### config.mk
export PLATFORM = asap7
export DESIGN_NAME = uart_rx_fifo
export DESIGN_NICKNAME = d
export VERILOG_FILES = /design/src/rtl/uart_rx_fifo.sv
export SDC_FILE = /design/constraint.sdc
export NUM_CORES = 1
export LEC_CHECK = 0
export BUFFER_PORTS_ARGS = -buffer_cell BUFx2_ASAP7_75t_R
export CORE_MARGIN = 2.5
export CORE_UTILIZATION = 47
export CORNER = TC
export CTS_BUF_LIST = BUFx8_ASAP7_75t_R BUFx16f_ASAP7_75t_R
export DETAILED_ROUTE_END_ITERATION = 12
export PLACE_DENSITY_LB_ADDON = 0.3
export SYNTH_ARGS = -nofsm -noshare
export SYNTH_HDL_FRONTEND = slang
export SYNTH_SLANG_ARGS = --single-unit
### constraint.sdc
# times in ps, capacitances in fF
create_clock -name clk -period 430 [get_ports clk]
set_clock_uncertainty 5 [all_clocks]
set_input_delay 43 -clock clk [delete_from_list [all_inputs] [get_ports clk]]
set_output_delay 43 -clock clk [all_outputs]
set_load 1 [all_outputs]
### src/rtl/uart_rx_fifo.sv
// ============================================================================
// Module   : uart_rx_fifo
// Brief    : Receive-side buffer for the UART RX path. Captures each frame
//            word from the deserializer, computes its parity error, and
//            stores {ferr, perr, data} in a show-ahead FIFO that is drained
//            through a valid/ready read port.
// Revision : 1.0 - initial release
// ============================================================================
`default_nettype none

module uart_rx_fifo #(
    parameter int WORD_WIDTH = 8,
    parameter int DEPTH      = 16
) (
    input  logic                       clk,
    input  logic                       rst_n,
    input  logic [WORD_WIDTH:0]        rx_word,
    input  logic                       rx_done,
    input  logic                       rx_frame_err,
    input  logic                       parity_en,
    input  logic                       parity_odd,
    input  logic                       flush,
    input  logic                       clr_overflow,
    input  logic                       rd_ready,
    output logic                       rd_valid,
    output logic [WORD_WIDTH-1:0]      rd_data,
    output logic                       rd_perr,
    output logic                       rd_ferr,
    output logic [$clog2(DEPTH):0]     count,
    output logic                       full,
    output logic                       overflow
);

    localparam int PTR_W   = $clog2(DEPTH);
    localparam int CNT_W   = PTR_W + 1;
    localparam int ENTRY_W = WORD_WIDTH + 2;

    localparam logic [CNT_W-1:0] c_depth_cnt = CNT_W'(DEPTH);

    // Storage is deliberately left unreset; only the pointers define validity.
    logic [ENTRY_W-1:0]    r_mem [DEPTH];
    logic [PTR_W-1:0]      r_wr_ptr;
    logic [PTR_W-1:0]      r_rd_ptr;
    logic [CNT_W-1:0]      r_count;
    logic                  r_overflow;

    logic                  w_wr_evt;
    logic [WORD_WIDTH-1:0] w_data;
    logic                  w_pbit;
    logic                  w_perr;
    logic [ENTRY_W-1:0]    w_entry;
    logic                  w_full;
    logic                  w_pop;
    logic                  w_push;
    logic                  w_ovf_set;
    logic [ENTRY_W-1:0]    w_head;

    // Frame decode: extract data/parity according to the current parity setting.
    always_comb begin
        w_wr_evt = rx_done | rx_frame_err;
        w_pbit   = rx_word[WORD_WIDTH];
        w_data   = rx_word[WORD_WIDTH-1:0];
        w_perr   = 1'b0;
        if (parity_en) begin
            w_perr = ((^w_data) ^ w_pbit) != parity_odd;
        end else begin
            w_data = rx_word[WORD_WIDTH:1];
        end
        // A collision of both pulses is treated as a framing error.
        w_entry  = {rx_frame_err, w_perr, w_data};
    end

    // Push/pop qualification; a full FIFO still accepts a write when it pops.
    always_comb begin
        w_full    = (r_count == c_depth_cnt);
        w_pop     = (r_count != '0) & rd_ready & ~flush;
        w_push    = w_wr_evt & (~w_full | w_pop) & ~flush;
        w_ovf_set = w_wr_evt & w_full & ~w_pop & ~flush;
    end

    // Entry storage write port.
    always_ff @(posedge clk) begin
        if (w_push) begin
            r_mem[r_wr_ptr] <= w_entry;
        end
    end

    // Pointer and occupancy bookkeeping; pointers wrap naturally (DEPTH is 2^n).
    always_ff @(posedge clk or negedge rst_n) begin
        if (!rst_n) begin
            r_wr_ptr <= '0;
            r_rd_ptr <= '0;
            r_count  <= '0;
        end else if (flush) begin
            r_wr_ptr <= '0;
            r_rd_ptr <= '0;
            r_count  <= '0;
        end else begin
            if (w_push) begin
                r_wr_ptr <= r_wr_ptr + 1'b1;
            end
            if (w_pop) begin
                r_rd_ptr <= r_rd_ptr + 1'b1;
            end
            case ({w_push, w_pop})
                2'b10:   r_count <= r_count + 1'b1;
                2'b01:   r_count <= r_count - 1'b1;
                default: r_count <= r_count;
            endcase
        end
    end

    // Sticky overflow flag; a drop in the same cycle as a clear keeps it set.
    always_ff @(posedge clk or negedge rst_n) begin
        if (!rst_n) begin
            r_overflow <= 1'b0;
        end else if (w_ovf_set) begin
            r_overflow <= 1'b1;
        end else if (clr_overflow) begin
            r_overflow <= 1'b0;
        end
    end

    // Show-ahead read port: head entry is presented combinationally.
    always_comb begin
        w_head   = r_mem[r_rd_ptr];
        rd_valid = (r_count != '0);
        rd_data  = w_head[WORD_WIDTH-1:0];
        rd_perr  = w_head[WORD_WIDTH];
        rd_ferr  = w_head[WORD_WIDTH+1];
        count    = r_count;
        full     = w_full;
        overflow = r_overflow;
    end

endmodule

`default_nettype wire

* After elaboration in Yosys (flattened, before gate mapping)
Memories as Yosys holds them, arrays and structs flattened.
Cells that the tools add are included.
** Word-level totals
- Output and inout bits :: 18
- Logic and storage cells :: 44
- Bits in latches :: 0
- Bits in registers :: 14
- ROM bits :: 0
- Memory bits (writable) :: 160
- Input port bits :: 18
- Memories kept :: 1
** Memories
- r_mem :: depth 16, width 10, read ports 1, clocked after memory_dff 0, wr ports 1, line 41 : logic [ENTRY_W-1:0] r_mem [DEPTH];
** Cells by class
- Order comparisons :: 0
- Reduce and logical (&&, ||, !) cells :: 6
- Bitwise gates (word level) :: 13
- Shift-type cells :: 0
- Add/subtract/negate cells :: 4
- Div/mod/pow operators :: 0
- Eq/ne operators :: 4
- Multiply operators :: 0
- Muxes and demuxes :: 12
** Operators by type and width (count)
- two-way mux 4 bit :: 4
- case mux 5 bit (2 select lines) :: 1
- adder 4 x 1 -> 4 bit, second input constant :: 2
- two-way mux 8 bit :: 1
- XOR reduction 8 bit :: 1
- bitwise AND 1 bit :: 7
- nonzero test 2 bit :: 3
- adder 5 x 1 -> 5 bit, second input constant :: 1
- == test 5 bit, second input constant :: 1
- two-way mux 1 bit :: 5
- two-way mux 5 bit :: 1
- nonzero test 5 bit :: 1
- subtractor 5 x 1 -> 5 bit, second input constant :: 1
- NOT 1 bit :: 3
- nonzero test 3 bit :: 1
- == test 2 x 1 -> 1 bit, second input constant :: 1
- == test 2 bit, second input constant :: 1
- OR 1 bit :: 2
- != test 1 bit :: 1
- XOR 1 bit :: 1

* Logic depth before layout (Yosys ltp)
- Depth after elaboration :: 9
- Depth in mapped cells :: 11
- Mapped depth without buffers :: 9

* Least setup slack after synthesis
OpenSTA, ideal clock, no wires.
- Path type :: reg2reg
- Start :: reg r_count[3], in the netlist count[3]
- End :: reg r_count[3], in the netlist count[3]
- Stages on the path, launching flop included :: 10
- Clock period less this slack :: 359.7 ps
- Required time :: 406.2 ps
- Arrival time :: 335.8 ps
- Setup slack :: 70.3 ps
- Buffers on the path :: 1
- Setup time :: 18.8 ps
- Cells stage by stage :: DFFASRHQNx1 > AND5x1 > OR4x1 > BUFx2 > INVx1 > FAx1 > FAx1 > XNOR2x2 > AOI21x1 > OA21x2
** On the way
- Longest elaborated chain between the ends :: 9
- Elaborated cells on any way between the ends :: 15
** Ends and longest elaborated chain
- start, declared :: line 44 : logic [CNT_W-1:0] r_count;
- start signal, assigned :: line 106 : 2'b10: r_count <= r_count + 1'b1;
- start signal, assigned :: line 107 : 2'b01: r_count <= r_count - 1'b1;
- start signal, assigned :: line 108 : default: r_count <= r_count;
- nonzero test 5 bit :: line 76 : w_pop = (r_count != '0) & rd_ready & ~flush;
- bitwise AND 1 bit (2 in series) :: line 76
- OR 1 bit :: line 77 : w_push = w_wr_evt & (~w_full | w_pop) & ~flush;
- bitwise AND 1 bit (2 in series) :: line 77
- == test 2 x 1 -> 1 bit or == test 2 bit (tied branches) :: line 105 : case ({w_push, w_pop})
- case mux 5 bit (2 select lines) :: line 105
- two-way mux 5 bit :: line 94 : end else if (flush) begin
Several ways; a longest one is shown, not always the timed one.
A chain may end at the register's enable or synchronous reset.

* Final worst setup path
- Start :: reg r_rd_ptr[0]
- End :: out rd_ferr
** On the way
- Longest elaborated chain between the ends :: 1
** Ends and longest elaborated chain
- start, declared :: line 43 : logic [PTR_W-1:0] r_rd_ptr;
- start signal, assigned :: line 103 : r_rd_ptr <= r_rd_ptr + 1'b1;
- memory read (16 x 10 bit)
- end, declared :: line 28 : output logic rd_ferr,
Every way passes these cells.

==> impl_results.md <==
* Worst path arrival time at 376 ps
* RSZ-0062 raised after global routing: false
* CTS tree: done
* Diode count at 0
* Net Sw Frac at 0.2997
* Synthesized area at 133.5 sq um
* Synth area leader: DFFHQNx1
* Mapped Cells at 1072
* WL M2 at about 1100 microns
* Worst stage delay on the critical path at 74 ps
* Pin count of the biggest net entering global routing at just under 80
* Initial DRC Count at 300
* Drt pass-1 iters at 4
* Filler Cells Inserted at 1387
* Total power at around 0.0019 W
* Slew Limit Headroom at 0.4864
* Syn avg cell area at 0.1245 sq um
* Final Instance Count excl. Fillers at 1202
* Power Dens Cells at roughly 13000 mW/mm^2
* Share of post-route cells with drive strength above 1 at 0.3583
* Remaining DRCs at 0
* HPWL after DPL at 1831 microns
* Root buffer cell: BUFx8
* Final Hold Vio Count at 0
* Crit path kind: flip-flop to primary output
* Critical path, cell by cell: BUFx12, OA211x2, OR3x1, AND3x1, AO21x1, BUFx2
* Die width at 21.85 microns
* Postcts setup bufs at 0
* Nets at 1088
* M3 wire length at between 1000 and 1500 microns
* R2R Setup Slk at 56 ps
* Reg2reg start: count[3]
* Setup_tns at 0 ps
* Critical Path End Type: primary output
* Max Clock Freq at 2.358 GHz
* Synth top area cells: DFFHQNx1 (35%), OA21x2 (11%), NAND2x1 (10%)
* Drt wl/cell at roughly 2.3 microns
* Slowest-stage cell, CP: DFFASRHQNx1
* Clock Sinks at about 170
* Core area at 276.6 sq um
* Comb pwr share at 0.332
* Clk network pwr share at 0.292
* Worst endpoint required time at 382 ps
* Yosys cell types at 35
* NetSw at roughly 0.00057 W
* Ys flop type: DFFHQNx1
* Status: finished clean
* Cell row count at between 60 and 70
* Flops & latches, synth at 174
* Antenna-violating nets left at 0
* Clock transition at path regs at approximately 14 ps
* Die area at 477.6 sq um
* Endpoint of the worst-slack reg-to-reg timing path: count[3]
* First-pass GRT wire length at approximately 4300 microns
* CTS Buf Count at 17
* Area delta synth->final at 7.132%
* CTS Buffer Depth at 2
* RePlAce Congestion at 0.5419
* Area fraction of the dominant cell type after synthesis at 0.3495
* Inst Count DP at 1166
* # setup viols final at 0
* Final Max Tran Viols at 0
* Final critical-path required period at ~420 ps
* YS warnings at 1
* Final WL at 2761 microns
* CP startpoint kind: flip-flop
* Io pins at 36
* Initial Util at 0.4826
* Final Cycle Share at 0.9862
* Worst-Margin Slew at 164.4 ps
* GRT Overall Usage at 0.06914
* Hold crit path type: input pin to async pin
* Total grt overflow at 0
* Seq/Total Area, Yosys at 0.3893
* Post-synth ARST share at 0.08046
* DIE HEIGHT at 21.85 microns
* Max-Cap Viols at 0
* H-tree depth at 4
* Vias/cell at around 7.8
* Routed M4 length at 270 microns
* Via Count at 9323
* Peak supply drop at about 0.0046 V
* Leak pwr at 128.6 nW
* CP Max Fanout at between 70 and 80
* FF-to-FF path depth at 8
* Reg power frac at 0.377
* # port buffers at 35
* Vias in the first global route at 8010
* Worst skew pair latency at 81 ps
* Int Power at around 0.0013 W
==> Yosys cell counts, types with 13 or more instances <==
library cell,instances
DFFHQNx1,160
NAND2x1,158
OA21x2,149
INVx1,103
OA211x2,71
OR3x1,71
BUFx2,68
AO21x1,55
OR2x2,30
AND3x1,28
AND2x2,25
BUFx3,20
NOR2x1,18
AND4x1,14
AO221x1,14
DFFASRHQNx1,14
OR4x1,13
==> final cells by class <==
cell class,count,area [sq um],area share
clock inverters,9,0.9769,0.006830
clock buffers,22,6.765,0.04730
multi-input cells,701,69.72,0.4875
tie cells,14,0.6124,0.004282
inverters,104,4.607,0.03222
flip-flops and latches,174,51.96,0.3633
well taps,122,3.558,0.02488
repair buffers,56,4.811,0.03364
==> routing by layer <==
metal	share of wire	track usage
M3	0.49	0.1355
M6	0	0
M4	0.098	0.02405
M5	0.012	0.01273
M2	0.40	0.1632
M7	0	0
==> worst max path at each step <==
stage,to,from
finish,rd_ferr,r_rd_ptr[0]
detailed placement,count[3],count[3]
CTS,rd_ferr,r_rd_ptr[0]
global placement,count[3],count[3]
floorplan,count[3],count[3]
global route,rd_data[3],r_rd_ptr[0]
==> stage by stage <==
stage	setup slack (ps)	cell area, sq um	hold WS (ps)	utilization
CTS	5.869	142.8	6.581	0.5162
global route	0.5592	143.0	8.499	0.5171
global placement	61.50	134.7	47.38	0.4868
detailed placement	59.95	134.7	47.26	0.4868
finish	5.918	143.0	8.682	0.5171
floorplan	70.33	134.1	16.84	-
==> power groups by stage <==
| stage | Combinational, W | Sequential, W | Clock (W) |
|---|---|---|---|
| after floorplan | 0.000558 | 0.000723 | 0 |
| after global placement | 0.000625 | 0.000732 | 0 |
| after detailed placement | 0.000627 | 0.000732 | 0 |
| after CTS | 0.000631 | 0.000720 | 0.000559 |
| after global routing | 0.000665 | 0.000726 | 0.000574 |
| final | 0.000634 | 0.000720 | 0.000557 |
==> cell families after synthesis <==
group                    after synthesis  share of synthesized area
flip-flops                           174                     0.3893
buffers and inverters                196                    0.08858
AND/OR/NAND/NOR                      378                     0.2574
adder cells (fa/ha/maj)                2                   0.003058
AO/OA/AOI/OAI                        307                     0.2445
XOR/XNOR                              14                    0.01682
other                                  1                  0.0003277
==> worst max-delay path, delay by kind of cell, from the launching register on <==
kind | cells | cell delay (ps)
flip-flops | 1 | 74
buffers and inverters | 2 | 69
AO/OA/AOI/OAI | 2 | 79
AND/OR/NAND/NOR | 2 | 53
==> repair_timing <==
item                       4_1_cts  5_1_grt
resized for setup                0        9
hold endpoints to repair        15        0
setup endpoints to repair        0       10
hold buffers                     5        0
==> cell usage in the layout (no fill, tap or decap), types with 9 or more instances in the layout <==
| master | instances |
|---|---|
| OR5x1 | 11 |
| AND3x1 | 28 |
| XNOR2x2 | 9 |
| OAI21x1 | 11 |
| AND4x1 | 14 |
| DFFHQNx1 | 160 |
| INVx1 | 101 |
| TIEHIx1 | 14 |
| OR4x1 | 13 |
| BUFx16f | 20 |
| AND2x2 | 25 |
| AO221x1 | 14 |
| NOR2x1 | 18 |
| OR3x1 | 71 |
| DFFASRHQNx1 | 14 |
| OA21x2 | 149 |
| BUFx2 | 40 |
| OR2x2 | 30 |
| OA211x2 | 71 |
| AO21x1 | 55 |
| NAND2x1 | 157 |
| BUFx3 | 10 |
==> registers in the layout, summed over array words and instances (netlist names) <==
signal,flops
r_wr_ptr,4
count,5
r_rd_ptr,4
overflow,1
r_mem,160
No activity file was read; power rests on OpenSTA's default activity.
